`config.mk`:
```
export PLATFORM = asap7
export DESIGN_NAME = quad_gen
export DESIGN_NICKNAME = d
export VERILOG_FILES = /design/src/rtl/quad_gen.sv
export SDC_FILE = /design/constraint.sdc
export NUM_CORES = 1
export LEC_CHECK = 0
export BUFFER_PORTS_ARGS = -buffer_cell BUFx2_ASAP7_75t_R
export CAP_MARGIN = 40
export CORE_UTILIZATION = 59
export CORNER = TC
export CTS_CLUSTER_DIAMETER = 50
export DETAILED_ROUTE_END_ITERATION = 16
export MAX_ROUTING_LAYER = M5
export PLACE_DENSITY = 0.81
export SYNTH_ARGS = -nofsm -noshare
export SYNTH_HDL_FRONTEND = slang
export SYNTH_SLANG_ARGS = --single-unit
export TNS_END_PERCENT = 5
```
`constraint.sdc`:
```
# times in ps, capacitances in fF
create_clock -name clk -period 430 [get_ports clk]
set_clock_uncertainty 15 [all_clocks]
set_input_delay 21.5 -clock clk [delete_from_list [all_inputs] [get_ports clk]]
set_output_delay 21.5 -clock clk [all_outputs]
set_load 5 [all_outputs]
```
`src/rtl/quad_gen.sv`:
```
// Quadrature pulse generator: emits N Gray-coded A/B cycles per command,
// tracking a wrapping 8-bit net position and supporting early abort.
module quad_gen #(
  parameter int PHASE_CYCLES = 16,
  parameter int STEP_WIDTH   = 8
) (
  input  logic                  clk,
  input  logic                  reset,
  input  logic                  cmd_valid,
  output logic                  cmd_ready,
  input  logic                  cmd_dir,
  input  logic [STEP_WIDTH-1:0] cmd_steps,
  input  logic                  cmd_abort,
  output logic                  a,
  output logic                  b,
  output logic                  busy,
  output logic                  done,
  output logic                  step_pulse,
  output logic [7:0]            position,
  output logic [1:0]            dbg_state_o
);

  // cmd handshake: a command transfers on a rising edge where cmd_valid and
  // cmd_ready are both high; cmd_ready is high only in IDLE, no queueing.
  typedef enum logic [1:0] {
    S_IDLE = 2'd0,
    S_RUN  = 2'd1,
    S_DONE = 2'd2
  } state_t;

  localparam logic [15:0]           PH_LAST  = 16'(PHASE_CYCLES - 1);
  localparam logic [STEP_WIDTH-1:0] ONE_STEP = STEP_WIDTH'(1);

  state_t                state_q, state_d;
  logic [1:0]            ab_q, ab_d;
  logic [15:0]           phase_cnt_q, phase_cnt_d;
  logic [1:0]            quarter_q, quarter_d;
  logic [STEP_WIDTH-1:0] remain_q, remain_d;
  logic                  dir_q, dir_d;
  logic                  abort_q, abort_d;
  logic [7:0]            pos_q, pos_d;
  logic                  pulse_q, pulse_d;

  // Quarter 3 is always 00; forward has A leading B, reverse has B leading A.
  function automatic logic [1:0] phase_ab(input logic dir, input logic [1:0] qtr);
    logic [1:0] val;
    val = 2'b00;
    case (qtr)
      2'd0: val = dir ? 2'b10 : 2'b01;
      2'd1: val = 2'b11;
      2'd2: val = dir ? 2'b01 : 2'b10;
      default: val = 2'b00;
    endcase
    return val;
  endfunction

  always_comb begin
    state_d     = state_q;
    ab_d        = ab_q;
    phase_cnt_d = phase_cnt_q;
    quarter_d   = quarter_q;
    remain_d    = remain_q;
    dir_d       = dir_q;
    abort_d     = abort_q;
    pos_d       = pos_q;
    pulse_d     = 1'b0;
    case (state_q)
      S_IDLE: begin
        if (cmd_valid) begin
          dir_d       = cmd_dir;
          remain_d    = cmd_steps;
          abort_d     = 1'b0;
          phase_cnt_d = 16'd0;
          quarter_d   = 2'd0;
          if (cmd_steps == '0) begin
            state_d = S_DONE;
            ab_d    = 2'b00;
          end else begin
            state_d = S_RUN;
            ab_d    = phase_ab(cmd_dir, 2'd0);
          end
        end
      end
      S_RUN: begin
        if (cmd_abort) abort_d = 1'b1;
        if (phase_cnt_q == PH_LAST) begin
          phase_cnt_d = 16'd0;
          if (quarter_q == 2'd3) begin
            // End of the 00 phase: the step is complete and gets counted.
            remain_d  = remain_q - ONE_STEP;
            pos_d     = dir_q ? pos_q + 8'd1 : pos_q - 8'd1;
            pulse_d   = 1'b1;
            quarter_d = 2'd0;
            if (remain_q == ONE_STEP || abort_q || cmd_abort) begin
              state_d = S_DONE;
              ab_d    = 2'b00;
            end else begin
              ab_d = phase_ab(dir_q, 2'd0);
            end
          end else begin
            quarter_d = quarter_q + 2'd1;
            ab_d      = phase_ab(dir_q, quarter_q + 2'd1);
          end
        end else begin
          phase_cnt_d = phase_cnt_q + 16'd1;
        end
      end
      S_DONE: begin
        state_d = S_IDLE;
        ab_d    = 2'b00;
      end
      default: begin
        state_d = S_IDLE;
        ab_d    = 2'b00;
      end
    endcase
  end

  always_ff @(posedge clk) begin
    if (reset) begin
      state_q     <= S_IDLE;
      ab_q        <= 2'b00;
      phase_cnt_q <= 16'd0;
      quarter_q   <= 2'd0;
      remain_q    <= '0;
      dir_q       <= 1'b0;
      abort_q     <= 1'b0;
      pos_q       <= 8'd0;
      pulse_q     <= 1'b0;
    end else begin
      state_q     <= state_d;
      ab_q        <= ab_d;
      phase_cnt_q <= phase_cnt_d;
      quarter_q   <= quarter_d;
      remain_q    <= remain_d;
      dir_q       <= dir_d;
      abort_q     <= abort_d;
      pos_q       <= pos_d;
      pulse_q     <= pulse_d;
    end
  end

  assign a           = ab_q[1];
  assign b           = ab_q[0];
  assign cmd_ready   = (state_q == S_IDLE);
  assign busy        = (state_q != S_IDLE);
  assign done        = (state_q == S_DONE);
  assign step_pulse  = pulse_q;
  assign position    = pos_q;
  assign dbg_state_o = state_q;

endmodule

```
`asap7_excerpts/config.mk`:
```
# Some lines of asap7/config.mk
# A value set with ?= is a default, which the design's own settings replace.
export DONT_USE_CELLS          = *x1p*_ASAP7* *xp*_ASAP7*
export DONT_USE_CELLS          += SDF* ICG*
export PLACE_DENSITY ?= 0.60
export MIN_ROUTING_LAYER       ?= M2
export MIN_CLK_ROUTING_LAYER   ?= M4
export MAX_ROUTING_LAYER       ?= M7
```
`asap7_excerpts/tech.lef`:
```
# Some lines of asap7/lef/asap7_tech_1x_201209.lef
LAYER M1
  TYPE ROUTING ;
  DIRECTION VERTICAL ;
  PITCH 0.036 ;
  WIDTH 0.018 ;
END M1
LAYER M2
  TYPE ROUTING ;
  DIRECTION HORIZONTAL ;
  WIDTH 0.018 ;
  PITCH 0.045 0.036 ;
END M2
LAYER M3
  TYPE ROUTING ;
  DIRECTION VERTICAL ;
  PITCH 0.036 ;
  WIDTH 0.018 ;
END M3
LAYER M4
  TYPE ROUTING ;
  DIRECTION HORIZONTAL ;
  PITCH 0.048 ;
  WIDTH 0.024 ;
END M4
LAYER M5
  TYPE ROUTING ;
  DIRECTION VERTICAL ;
  PITCH 0.048 ;
  WIDTH 0.024 ;
END M5
LAYER M6
  TYPE ROUTING ;
  DIRECTION HORIZONTAL ;
  PITCH 0.064 ;
  WIDTH 0.032 ;
END M6
LAYER M7
  TYPE ROUTING ;
  DIRECTION VERTICAL ;
  PITCH 0.064 ;
  WIDTH 0.032 ;
  TYPE ROUTING ;
  DIRECTION VERTICAL ;
END M7
# Some lines of asap7/lef/asap7sc7p5t_28_R_1x_220121a.lef
SITE asap7sc7p5t
  CLASS CORE ;
  SIZE 0.054 BY 0.270 ;
END asap7sc7p5t
```
`asap7_excerpts/setRC.tcl`:
```
# Some lines of asap7/setRC.tcl
# Resistance in kohm and capacitance in fF, per um of wire. Final timing uses extracted values instead.
set_layer_rc -layer M2 -resistance 4.62311E-02 -capacitance 1.84542E-01
set_layer_rc -layer M3 -resistance 3.63251E-02 -capacitance 1.53955E-01
set_layer_rc -layer M4 -resistance 2.03083E-02 -capacitance 1.89434E-01
set_layer_rc -layer M5 -resistance 1.93005E-02 -capacitance 1.71593E-01
set_layer_rc -layer M6 -resistance 1.18619E-02 -capacitance 1.76146E-01
set_layer_rc -layer M7 -resistance 1.25311E-02 -capacitance 1.47030E-01
set_wire_rc -signal -resistance 3.23151E-02 -capacitance 1.73323E-01
set_wire_rc -clock -resistance 5.13971E-02 -capacitance 1.44549E-01
```
`asap7_excerpts/cells.lib`:
```
/* Parts of the Liberty data used for synthesis and timing (excerpt, values as in the source). It
   holds, for a selection of cell families, the type with the most instances after synthesis (run
   1). Some cells of the worst setup path after layout (run 1) are included. Delay tables are given
   for some arcs of that path. Further tables are examples, with their first few index points only.
   Units and nominal conditions, the same in each file, are given once. Other cells, attributes and
   tables are omitted. */
/* asap7/lib/NLDM/asap7sc7p5t_AO_RVT_TT_nldm_211120.lib.gz */
library (asap7sc7p5t_AO_RVT_TT_nldm_211120) {
  delay_model : table_lookup;
  capacitive_load_unit (1,ff);
  leakage_power_unit : "1pW";
  time_unit : "1ps";
  voltage_unit : "1V";
  nom_temperature : 25;
  nom_voltage : 0.7;
  operating_conditions (PVT_0P7V_25C) {
    process : 1;
    temperature : 25;
    voltage : 0.7;
  }
  cell (AO21x1_ASAP7_75t_R) {
    area : 0.08748;
    leakage_power () {
      value : 121.333;
    }
    pin (Y) {
      direction : output;
      function : "(A1 * A2) + (B)";
    }
    pin (A1) {
      direction : input;
      capacitance : 0.556025;
    }
    pin (A2) {
      direction : input;
      capacitance : 0.57002;
    }
    pin (B) {
      direction : input;
      capacitance : 0.570737;
    }
  }
}
/* asap7/lib/NLDM/asap7sc7p5t_INVBUF_RVT_TT_nldm_220122.lib.gz */
library (asap7sc7p5t_INVBUF_RVT_TT_nldm_211120) {
  cell (INVx1_ASAP7_75t_R) {
    area : 0.04374;
    leakage_power () {
      value : 51.1588;
    }
    pin (Y) {
      direction : output;
      function : "!A";
    }
    pin (A) {
      direction : input;
      capacitance : 0.619928;
    }
  }
}
/* asap7/lib/NLDM/asap7sc7p5t_SEQ_RVT_TT_nldm_220123.lib */
library (asap7sc7p5t_SEQ_RVT_TT_nldm_220123) {
  power_lut_template (passive_power_template_7x1) {
    variable_1 : input_transition_time;
  }
  cell (DFFHQNx1_ASAP7_75t_R) {
    area : 0.2916;
    leakage_power () {
      value : 229.737;
    }
    pin (QN) {
      direction : output;
      function : "IQN";
    }
    pin (CLK) {
      direction : input;
      capacitance : 0.474736;
      internal_power () {
        when : "(!D * !QN)";
        fall_power (passive_power_template_7x1) {
          index_1 ("5, 10, 20");
          values ( \
            "0.573837, 0.570405, 0.564506" \
          );
        }
      }
    }
    pin (D) {
      direction : input;
      capacitance : 0.558822;
    }
    ff (IQN,IQNN) {
      clocked_on : "CLK";
      next_state : "!D";
    }
  }
}
/* asap7/lib/NLDM/asap7sc7p5t_SIMPLE_RVT_TT_nldm_211120.lib.gz */
library (asap7sc7p5t_SIMPLE_RVT_TT_nldm_211120) {
  lu_table_template (delay_template_7x7_x1) {
    variable_1 : input_net_transition;
    variable_2 : total_output_net_capacitance;
  }
  cell (AND2x2_ASAP7_75t_R) {
    area : 0.08748;
    pin (Y) {
      direction : output;
      function : "(A * B)";
      timing () {
        related_pin : "B";
        timing_sense : positive_unate;
        timing_type : combinational;
        cell_rise (delay_template_7x7_x1) {
          index_1 ("5, 10, 20, 40, 80, 160, 320");
          index_2 ("1.44, 2.88, 5.76, 11.52, 23.04, 46.08, 92.16");
          values ( \
            "19.3874, 22.9997, 29.2926, 41.028, 63.9819, 109.645, 200.823", \
            "21.042, 24.6474, 30.9179, 42.684, 65.5665, 111.298, 202.421", \
            "24.0901, 27.6689, 33.958, 45.7099, 68.6626, 114.338, 205.529", \
            "29.1856, 32.8519, 39.2134, 50.9233, 73.883, 119.549, 210.757", \
            "35.9253, 39.6315, 46.0417, 57.8838, 80.9535, 126.654, 217.862", \
            "44.7857, 48.6958, 55.1477, 66.9493, 90.0904, 136.087, 227.247", \
            "55.5272, 59.9823, 66.7524, 78.5316, 101.355, 147.208, 238.648" \
          );
        }
      }
    }
    pin (A) {
      direction : input;
      capacitance : 0.483326;
    }
    pin (B) {
      direction : input;
      capacitance : 0.526322;
    }
  }
  cell (AND3x1_ASAP7_75t_R) {
    area : 0.08748;
    leakage_power () {
      value : 100.76;
    }
    pin (Y) {
      direction : output;
      function : "(A * B * C)";
    }
    pin (A) {
      direction : input;
      capacitance : 0.589755;
    }
    pin (B) {
      direction : input;
      capacitance : 0.553015;
    }
    pin (C) {
      direction : input;
      capacitance : 0.55229;
    }
  }
  cell (OR2x2_ASAP7_75t_R) {
    area : 0.08748;
    pin (Y) {
      direction : output;
      function : "(A) + (B)";
      timing () {
        related_pin : "B";
        timing_sense : positive_unate;
        timing_type : combinational;
        cell_rise (delay_template_7x7_x1) {
          index_1 ("5, 10, 20, 40, 80, 160, 320");
          index_2 ("1.44, 2.88, 5.76, 11.52, 23.04, 46.08, 92.16");
          values ( \
            "17.883, 21.28, 27.3658, 38.9761, 61.8587, 107.498, 198.67", \
            "19.582, 23.0386, 29.118, 40.7352, 63.635, 109.222, 200.397", \
            "22.9323, 26.2979, 32.3602, 43.7692, 66.8108, 112.457, 203.633", \
            "28.5069, 31.9444, 38.0688, 49.646, 72.5021, 118.16, 209.345", \
            "36.1369, 39.7059, 45.89, 57.5065, 80.3852, 126.075, 217.271", \
            "46.4171, 50.254, 56.6471, 68.2843, 91.2092, 137.075, 228.201", \
            "60.1183, 64.5641, 71.2658, 83.1138, 105.81, 151.416, 242.608" \
          );
        }
      }
    }
    pin (A) {
      direction : input;
      capacitance : 0.506717;
    }
    pin (B) {
      direction : input;
      capacitance : 0.520764;
    }
  }
}
```
# Use of the excerpt's cells after synthesis (run 1)
[synth_cell_usage]
columns = ["cell", "n", "total_area_um2"]
rows = [
  ["INVx1", 43, 1.881],
  ["DFFHQNx1", 41, 11.956],
  ["AND3x1", 23, 2.012],
  ["AO21x1", 21, 1.837],
  ["AND2x2", 17, 1.487],
  ["OR2x2", 5, 0.437],
  ["types not in the excerpt (25)", 155, 16.927],
  ["total", 305, 36.537],
]

# Cell delays on the worst setup path of the routed design (run 1)
# Loads are pin plus wire capacitance. Wire resistance can move a delay away from a plain table lookup.
[layout_path_start]
kind = "register to register"
launch_clk_at_ps = 54.3
[layout_arcs]
columns = ["cell", "arc", "edge_in_out", "input_wire_delay_ps", "input_slew_ps", "output_load_fF", "cell_delay_ps"]
rows = [
  ["DFFHQNx1", "CLK -> QN", "rise -> rise", 0.0, 38.3, 5.84, 83.0],
  ["AND4x1", "B -> Y", "rise -> rise", 0.5, 62.9, 0.66, 38.9],
  ["AND5x1", "B -> Y", "rise -> rise", 0.1, 14.8, 10.40, 77.4],
  ["OR2x2", "B -> Y", "rise -> rise", 0.7, 103.8, 4.36, 46.0],
  ["AND2x2", "B -> Y", "rise -> rise", 0.2, 26.0, 1.94, 26.8],
  ["AND4x1", "D -> Y", "rise -> rise", 0.1, 14.3, 0.66, 30.8],
]
[layout_capture]
t_arrival_ps = 359.0
required_ps = 455.6
setup_slack_ps = 96.6

==> results.cfg, run 1 <==
[flow_run]
cap_viol_max_count = 0

[cts]
clk_latency_ps = 54
clockBufferDepth = 2
clock_sinks = 41
cts_buffers = 5
h-tree-depth = 2
clockRootBuffer = BUFx2
cts.clk_slew.worst_paths_ps = 38
tritoncts = done
post_cts_resized = 0

[power_and_ir_drop]
total_power_w = 0.000241
internal-power_w = 0.000165
switching_share_pct = 31.6
power_frac_seq_pct = 51.9
clkPwrFrac_pct = 22.5
switchingPower_w = 0.0000763
vdd_ir_drop_max_uv = 1840
power_frac_comb_pct = 25.7
power_density_nw_per_um2 = 5990
p_leak_nw = 36.0

[yosys]
synth_most_common_cell = INVx1
syn_area_um2 = 36.5
avgSynthCellArea_um2 = 0.120
yosysSeqAreaShare_pct = 32.7
ys_top_cells_by_area = DFFHQNx1 33%, AND3x1 5.5%, INVx1 5.1%, AO21x1 5.0%, AND2x2 4.1%
synth_cell_types = 31
yosysTopAreaCell = DFFHQNx1
netlist.area_leader.share_pct = 32.7
ys_ff_latch = 41
ys_top_cells_by_count = 43 x INVx1, 41 x DFFHQNx1, 23 x AND3x1
synth_cells = 305
syn-num-nets = 319
async_flop_share_pct = 0
yosysWarnings = 1
synth-main-ff-cell = DFFHQNx1

[sta]
slew_headroom_pct = 52.9
rsz0062_at_grt = false
fin_crit_ps = 333
setup_violations = 0
worst_pin_slew_ps = 151
hold_ws_ps = 2.32
fmax_mhz = 3000
tns_ps = 0
drv_slew = 0
period_share_pct = 77.5
hold_viol = 0

[worst_setup_path]
r2r_start = phase_cnt_q[12]$_SDFFE_PP0P_
worst_setup_path_start_kind = register
max_stage_delay_ps = 83
cpMostUsedCell = AND4x1
cp_max_fo = 14
worstPathCellList = AND4x1 > AND5x1 > OR2x2 > AND2x2 > AND4x1
crit_start = phase_cnt_q[12]$_SDFFE_PP0P_
r2r-end = dbg_state_o[1]$_SDFFE_PP0P_
required_ps = 456
cp_top_family = simple AND/OR/NAND/NOR gates
end_kind = register
cp_num_buf_inv = 0
arrival_ps = 359
r2r_slack_ps = 97
critPathKind = register to register
r2r_cells = 5
crit_path_top_delay_cell = DFFHQNx1

[floorplan]
die_w_um = 9.87
dieArea_um2 = 97.4
die-height_um = 9.87
initial_core_util_pct = 61.7
std_cell_rows = 28
design.portCount = 29
core_area_um2 = 59.2

[finish]
n_antenna_cell = 0
area_delta_synth_final_pct = 10.2
final_cells = 391
nets = 349
fin_area_um2 = 40.3
drive_gt1_share_pct = 31.0

[route]
drc = 0
routed_via_density = 7.24
first_iter_violations = 50
wl_per_cell_um = 1.74
drt-pass1-iter-count = 4
ant_nets = 0
routed_wirelength_um = 682
vias = 2829

[placement]
dp_hpwl_um = 491
dpl_cell_area_um2 = 39.0
gp_congestion = 0.564
place_inst = 374
portBuffers = 28

[grt]
grt_pass1_vias = 2542
track_usage_pct = 11.4
gr-total-overflow = 0
grt_pass1_wl_mm = 1.13
grt_max_degree = 24

[status]
status = finished clean

[min_path]
hold_path_depth = 4
min_to = dbg_state_o[1]$_SDFFE_PP0P_
hold_start = cmd_steps[0]
hold_path_class = primary input to register
cells in the final DEF, fill, tap and decap left out, drive strengths merged, types with 11 or more instances in the layout:
master	Yosys	routed
AND2	18	18
AND3	23	23
AND4	11	11
AO21	21	21
BUF	17	47
DFFHQN	41	41
INV	44	44
NAND2	15	15
OA211	11	11
OR3	11	11
OR4	14	14
logic make-up (layout without fill, tap and decap cells):
family	count (synthesis)	after routing	share of synthesized area, %
and+or+nand+nor	121	121	32.1
xor gates and xnor gates	7	7	3.07
adders and majority gates	1	1	0.559
AOI/OAI and AO/OA	74	74	22.3
DFF	41	41	32.7
buffers and inverters	61	91	9.18
worst max-delay path by stage:
stage,to,slack [ps],cells after the start
global route,dbg_state_o[1]$_SDFFE_PP0P_,87,5
CTS,dbg_state_o[1]$_SDFFE_PP0P_,99,5
floorplan,position[6]$_SDFFE_PP0P_,115,8
finish,dbg_state_o[1]$_SDFFE_PP0P_,97,5
global placement,dbg_state_o[1]$_SDFFE_PP0P_,104,5
detailed placement,dbg_state_o[1]$_SDFFE_PP0P_,102,5
layer usage:
metal | GRT usage [%] | share of wire, % | wire, µm
M7 | - | 0 | 0
M2 | 21.0 | 41 | 280
M3 | 16.6 | 46 | 315
M4 | 2.85 | 10 | 70
M5 | 2.15 | 2.1 | 14
M6 | - | 0 | 0
sequential cells by signal (all words and copies together) (netlist names):
register     cells
phase_cnt_q     16
position         8
remain_q         8
ab_q             2
dbg_state_o      2
quarter_q        2
abort_q          1
dir_q            1
step_pulse       1
repair_timing:
action                    4_1_cts  5_1_grt
hold buffers                   10        0
setup buffers                   0        0
hold endpoints to repair       18        0
power by group through the flow:
stage                     Combinational [W]  Sequential, W  Clock [W]
after detailed placement          0.0000601       0.000130          0
final                             0.0000619       0.000125  0.0000541
after CTS                         0.0000617       0.000125  0.0000546
after global routing              0.0000648       0.000125  0.0000573
after floorplan                   0.0000546       0.000127          0
after global placement            0.0000599       0.000130          0
worst reg2reg max path: cells and delay by family (launching register included):
family           cells  stage delay, ps
AND/OR/NAND/NOR      5             222
flip-flops           1              83
metrics by stage:
stage / util (%) / setup WS, ps
2_1_floorplan: - / 115
4_1_cts: 68.0 / 99.0
5_1_grt: 68.0 / 87.4
6_report: 68.0 / 96.6
3_3_place_gp: 65.8 / 104
3_5_place_dp: 65.8 / 102
final cells by class:
class                           count  area [µm²]
Tap cell                           56        1.63
Clock buffer                        7       0.554
Timing Repair Buffer               40        2.95
Inverter                           44        1.94
Sequential cell                    41        12.0
Multi-Input combinational cell    203        21.2
Fill cell                         348        18.9
Power figures use the tool's default switching activity.
==> run 2, diff against run 1 <==
--- a/config.mk
+++ b/config.mk
@@ -7,12 +7,12 @@
 export LEC_CHECK = 0
 export BUFFER_PORTS_ARGS = -buffer_cell BUFx2_ASAP7_75t_R
 export CAP_MARGIN = 40
-export CORE_UTILIZATION = 59
+export CORE_UTILIZATION = 53
 export CORNER = TC
 export CTS_CLUSTER_DIAMETER = 50
 export DETAILED_ROUTE_END_ITERATION = 16
 export MAX_ROUTING_LAYER = M5
-export PLACE_DENSITY = 0.81
+export PLACE_DENSITY = 0.77
 export SYNTH_ARGS = -nofsm -noshare
 export SYNTH_HDL_FRONTEND = slang
 export SYNTH_SLANG_ARGS = --single-unit
==> constraint.sdc (replaced) <==
# times in ps, capacitances in fF
create_clock -name clk -period 280 [get_ports clk]
set_clock_uncertainty 15 [all_clocks]
set_input_delay 14 -clock clk [delete_from_list [all_inputs] [get_ports clk]]
set_output_delay 14 -clock clk [all_outputs]
set_load 5 [all_outputs]
==> results.cfg, run 2 (same netlist as run 1, synthesis figures left out) <==
[route]
wl_m3_um = 407
m4RoutedLength_um = 69
ant_nets = 0
drt-m2-wl_um = 301
wl_per_cell_um = 1.76
routed_wirelength_um = 794
vias = 3088
drc = 0
dr.max_layer_used = M5
drt-pass1-iter-count = 4
first_iter_violations = 62
routed_via_density = 6.85

[finish]
drive_gt1_share_pct = 41.4
utilization_pct = 68.9
final_common_cell = BUFx2
layout_common_cells = 56 x BUFx2, 42 x INVx1, 41 x DFFHQNx1, 39 x BUFx3, 23 x AND3x1
top_register = phase_cnt_q
n_antenna_cell = 0
fin_area_um2 = 46.1
area_delta_synth_final_pct = 26.3
nFillCells = 350
largest_reg_flops = 16
nets = 404

[floorplan]
design.portCount = 29
initial_core_util_pct = 54.6
std_cell_rows = 30
dieArea_um2 = 106
die-height_um = 10.3
die_w_um = 10.3
core_area_um2 = 66.9

[min_path]
hold_path_class = primary input to register

[placement]
preCtsSetupSlack_ps = -6.97
gp_congestion = 0.593
dp_hpwl_um = 569
dpl_cell_area_um2 = 43.1
portBuffers = 28

[sta]
worst_pin_slew_ps = 85.7
fin_crit_ps = 289
slew_headroom_pct = 73.2
hold_viol = 0
tns_ps = -14.7
fmax_mhz = 3460
finalWorstSetupSlack_ps = -9.03
period_share_pct = 103
setup_violations = 4
rsz0062_at_grt = true
drv_slew = 0

[worst_setup_path]
cpMostUsedCell = OR4x2
cp_top_family = simple AND/OR/NAND/NOR gates
max_stage_delay_ps = 69
crit_path_top_delay_cell = DFFHQNx1
worst_setup_path_start_kind = register
critPathKind = register to register
worstPathCellList = OR4x2 > OR4x2 > OR3x1 > OR4x1 > AOI21x1
end_kind = register
cp_num_buf_inv = 0
cp_max_fo = 3
required_ps = 307
arrival_ps = 316

[power_and_ir_drop]
power_frac_comb_pct = 25.5
switching_share_pct = 28.7
p_leak_nw = 46.6
total_power_w = 0.000448
clkPwrFrac_pct = 32.4
power_density_nw_per_um2 = 9720
switchingPower_w = 0.000129
power_frac_seq_pct = 42.2
internal-power_w = 0.000319
vdd_ir_drop_max_uv = 3670

[cts]
clk_latency_ps = 57
tritoncts = done
h-tree-depth = 2
post-cts-setup-buffer-count = 0
cts_buffers = 5
clockBufferDepth = 2
clockRootBuffer = BUFx2
cts.clk_slew.worst_paths_ps = 42
clock_sinks = 41

[status]
violations = negative setup slack
status = complete, but fails checks

[grt]
grt_pass1_wl_mm = 1.31
grt_max_degree = 18
grt_pass1_vias = 2895
gr-total-overflow = 0
track_usage_pct = 12.0

[flow_run]
cap_viol_max_count = 0
==> run 2: changes by cell type in the layout (fill, tap and decap cells not counted), moves of 2 or more <==
| cell | previous run | this run |
|---|---|---|
| BUFx2 | 44 | 56 |
| BUFx6f | 0 | 5 |
| BUFx10 | 0 | 2 |
| BUFx3 | 2 | 39 |
==> run 2: final timing paths <==
path / start / endpoint / slack [ps] / cells past startpoint
hold reg to reg: remain_q[7]$_SDFFE_PP0P_ / remain_q[7]$_SDFFE_PP0P_ / 54 / 2
hold / removal: cmd_steps[0] / dbg_state_o[1]$_SDFFE_PP0P_ / 3 / 5
setup / recovery: phase_cnt_q[1]$_SDFFE_PP0P_ / phase_cnt_q[15]$_SDFFE_PP0P_ / -9 / 5
setup reg to reg: phase_cnt_q[1]$_SDFFE_PP0P_ / phase_cnt_q[15]$_SDFFE_PP0P_ / -9 / 5
==> run 2: layer usage <==
metal  track usage (%)  vias to the layer above
M1                   -                     1246
M2                20.6                     1632
M3                19.9                      189
M4                2.02                       21
M5                2.02                        0
M6                   -                        0
M7                   -                        -
==> run 2: worst register-to-register path: cells and delay by family (launching register included) <==
family	cells	stage delay, ps
simple gates	4	178
flops	1	69
compound gates	1	14
==> run 2: cell type report <==
class | count | area [µm²] | share of cell area, %
multi-input combinational | 203 | 21.4 | 46.4
sequential | 41 | 12.0 | 25.9
timing repair buffer | 95 | 7.86 | 17.0
inverter | 44 | 1.95 | 4.24
tap | 60 | 1.75 | 3.79
clock buffer | 8 | 1.21 | 2.62
==> run 2: power by group through the flow <==
stage               Sequential [W]  Combinational (W)  Clock (W)
detailed placement        0.000197           0.000108          0
finish                    0.000189           0.000114   0.000145
floorplan                 0.000196          0.0000842          0
global placement          0.000197           0.000107          0
CTS                       0.000189           0.000113   0.000145
global route              0.000189           0.000119   0.000150
==> run 2: through the flow <==
stage               cells  hold slack (ps)
global route          451             1.36
floorplan             305             24.0
finish                451             3.19
global placement      420             42.6
detailed placement    420             43.4
CTS                   450            0.180
==> run 2: timing repair <==
item / 4_1_cts / 5_1_grt
setup endpoints to repair: 17 / 16
resized for setup: 1 / 0
hold endpoints to repair: 27 / 1
hold buffers: 22 / 1
pin swaps: 4 / 13
gates cloned: 0 / 0
==> run 3, diff against run 2 <==
--- a/config.mk
+++ b/config.mk
@@ -13,6 +13,7 @@
 export DETAILED_ROUTE_END_ITERATION = 16
 export MAX_ROUTING_LAYER = M5
 export PLACE_DENSITY = 0.77
+export SETUP_SLACK_MARGIN = 20.0
 export SYNTH_ARGS = -nofsm -noshare
 export SYNTH_HDL_FRONTEND = slang
 export SYNTH_SLANG_ARGS = --single-unit
==> results.cfg, run 3 (same netlist as run 1, synthesis figures left out) <==
[sta]
worst_pin_slew_ps = 92.8
fmax_mhz = 3520
setup_violations = 1
hold_viol = 0
tns_ps = -4.19
fin_crit_ps = 284
drv_slew = 0
finalWorstSetupSlack_ps = -4.19
rsz0062_at_grt = true
period_share_pct = 101
slew_headroom_pct = 71.0

[cts]
tritoncts = done
clock_sinks = 41
h-tree-depth = 2
clk_latency_ps = 56
clockRootBuffer = BUFx2
clockBufferDepth = 2
cts_buffers = 5
cts.clk_slew.worst_paths_ps = 42

[worst_setup_path]
r2r_start = phase_cnt_q[11]$_SDFFE_PP0P_
arrival_ps = 314
critPathKind = register to register
max_stage_delay_ps = 62
r2r_cells = 6
end_kind = register
crit_path_top_delay_cell = DFFHQNx1
worst_setup_path_start_kind = register
r2r_slack_ps = -4
worstPathCellList = BUFx3 > OR4x1 > OR4x2 > OR3x1 > OR4x1 > AOI21x1
r2r-end = phase_cnt_q[15]$_SDFFE_PP0P_
cp_max_fo = 3
cpMostUsedCell = OR4x1
required_ps = 310

[power_and_ir_drop]
p_leak_nw = 47.6
clkPwrFrac_pct = 32.0
internal-power_w = 0.000321
vdd_ir_drop_max_uv = 3700
power_frac_comb_pct = 26.1
switchingPower_w = 0.000130
power_density_nw_per_um2 = 9660
switching_share_pct = 28.8
power_frac_seq_pct = 41.9

[finish]
nets = 405
drive_gt1_share_pct = 43.4
area_delta_synth_final_pct = 27.8
top_register = phase_cnt_q
largest_reg_flops = 16
n_antenna_cell = 0
final_common_cell = BUFx2
fin_area_um2 = 46.7
layout_common_cells = 54 x BUFx2, 41 x DFFHQNx1, 41 x BUFx3, 40 x INVx1, 23 x AND3x1
nFillCells = 339
multi_input_comb_area_um2 = 21.8
register_area_um2 = 12.0

[min_path]
hold_start = cmd_steps[1]
hold_path_class = primary input to register
min_to = dbg_state_o[1]$_SDFFE_PP0P_
hold_path_depth = 5

[grt]
grt_max_degree = 18
m4_usage_pct = 2.02
m3_usage_pct = 19.6
busiest_layer = M2
use_m2_pct = 20.5
grt_pass1_wl_mm = 1.30
grt_pass1_vias = 2877
track_usage_pct = 11.9
gr-total-overflow = 0

[flow_run]
cap_viol_max_count = 0

[floorplan]
initial_core_util_pct = 54.6
dieArea_um2 = 106
std_cell_rows = 30
core_area_um2 = 66.9
die-height_um = 10.3
die_w_um = 10.3
design.portCount = 29

[placement]
gp_congestion = 0.593
portBuffers = 28
dpl_cell_area_um2 = 43.1
dp_hpwl_um = 569

[route]
vias = 3109
routed_via_density = 6.88
first_iter_violations = 94
drc = 0
wl_per_cell_um = 1.75
drt-pass1-iter-count = 4
routed_wirelength_um = 790
ant_nets = 0

[status]
status = complete, but fails checks
violations = negative setup slack
==> run 3: cell types whose count changed in the layout (fill, tap and decap cells not counted), moves of 2 or more <==
cell | previous run | this run
INVx1 | 42 | 40
AND2x2 | 17 | 15
NAND2x2 | 0 | 4
NAND2x1 | 15 | 11
AND2x4 | 1 | 3
BUFx2 | 56 | 54
INVx2 | 2 | 4
BUFx3 | 39 | 41
==> run 3: power groups by stage <==
stage | logic (W) | clock network, W | registers, W
global route | 0.000123 | 0.000150 | 0.000189
floorplan | 0.0000842 | 0 | 0.000196
CTS | 0.000115 | 0.000145 | 0.000189
finish | 0.000118 | 0.000144 | 0.000189
detailed placement | 0.000108 | 0 | 0.000197
global placement | 0.000107 | 0 | 0.000197
==> run 3: repair_timing <==
item,in CTS,in global routing
gates resized for setup,6,6
setup endpoints to repair,30,30
pin swaps,40,16
hold endpoints to repair,27,1
hold buffers,21,1
setup buffers,1,1
==> run 3: worst max-delay path, delay by kind of cell (launching register included) <==
family / cells / cell delay [ps]
buf+inv: 1 / 24
compound gates: 1 / 13
flops: 1 / 62
simple gates: 4 / 158
==> run 3: layer usage <==
layer,share of wire (%),wire length [µm]
M7,0,0
M3,51,403
M2,38,299
M4,8.9,70
M5,2.2,17
M6,0,0
==> run 3: final cells by class <==
type / count / share of cell area (%)
clock buffer: 8 / 2.59
inverter: 44 / 4.25
multi-input combinational: 203 / 46.6
sequential: 41 / 25.6
tap: 60 / 3.75
timing repair buffer: 96 / 17.2
==> run 3: worst max path at each step <==
stage	from	end	slack [ps]
3_5_place_dp	phase_cnt_q[10]$_SDFFE_PP0P_	remain_q[4]$_SDFFE_PP0P_	-7
2_1_floorplan	phase_cnt_q[0]$_SDFFE_PP0P_	phase_cnt_q[15]$_SDFFE_PP0P_	-22
6_report	phase_cnt_q[11]$_SDFFE_PP0P_	phase_cnt_q[15]$_SDFFE_PP0P_	-4
4_1_cts	phase_cnt_q[8]$_SDFFE_PP0P_	phase_cnt_q[15]$_SDFFE_PP0P_	-4
3_3_place_gp	phase_cnt_q[0]$_SDFFE_PP0P_	phase_cnt_q[10]$_SDFFE_PP0P_	-2
5_1_grt	phase_cnt_q[7]$_SDFFE_PP0P_	phase_cnt_q[15]$_SDFFE_PP0P_	-11
==> run 3: through the flow <==
stage | setup WS, ps | total power [W] | hold slack [ps] | std cells | utilization (%)
final | -4.19 | 0.000451 | 3.11 | 452 | 69.8
after global routing | -10.9 | 0.000462 | 1.47 | 452 | 69.8
after CTS | -3.54 | 0.000449 | 0.180 | 450 | 69.2
after detailed placement | -6.97 | 0.000304 | 43.4 | 420 | 64.4
after global placement | -2.00 | 0.000304 | 42.6 | 420 | 64.4
after floorplan | -22.0 | 0.000280 | 24.0 | 305 | -
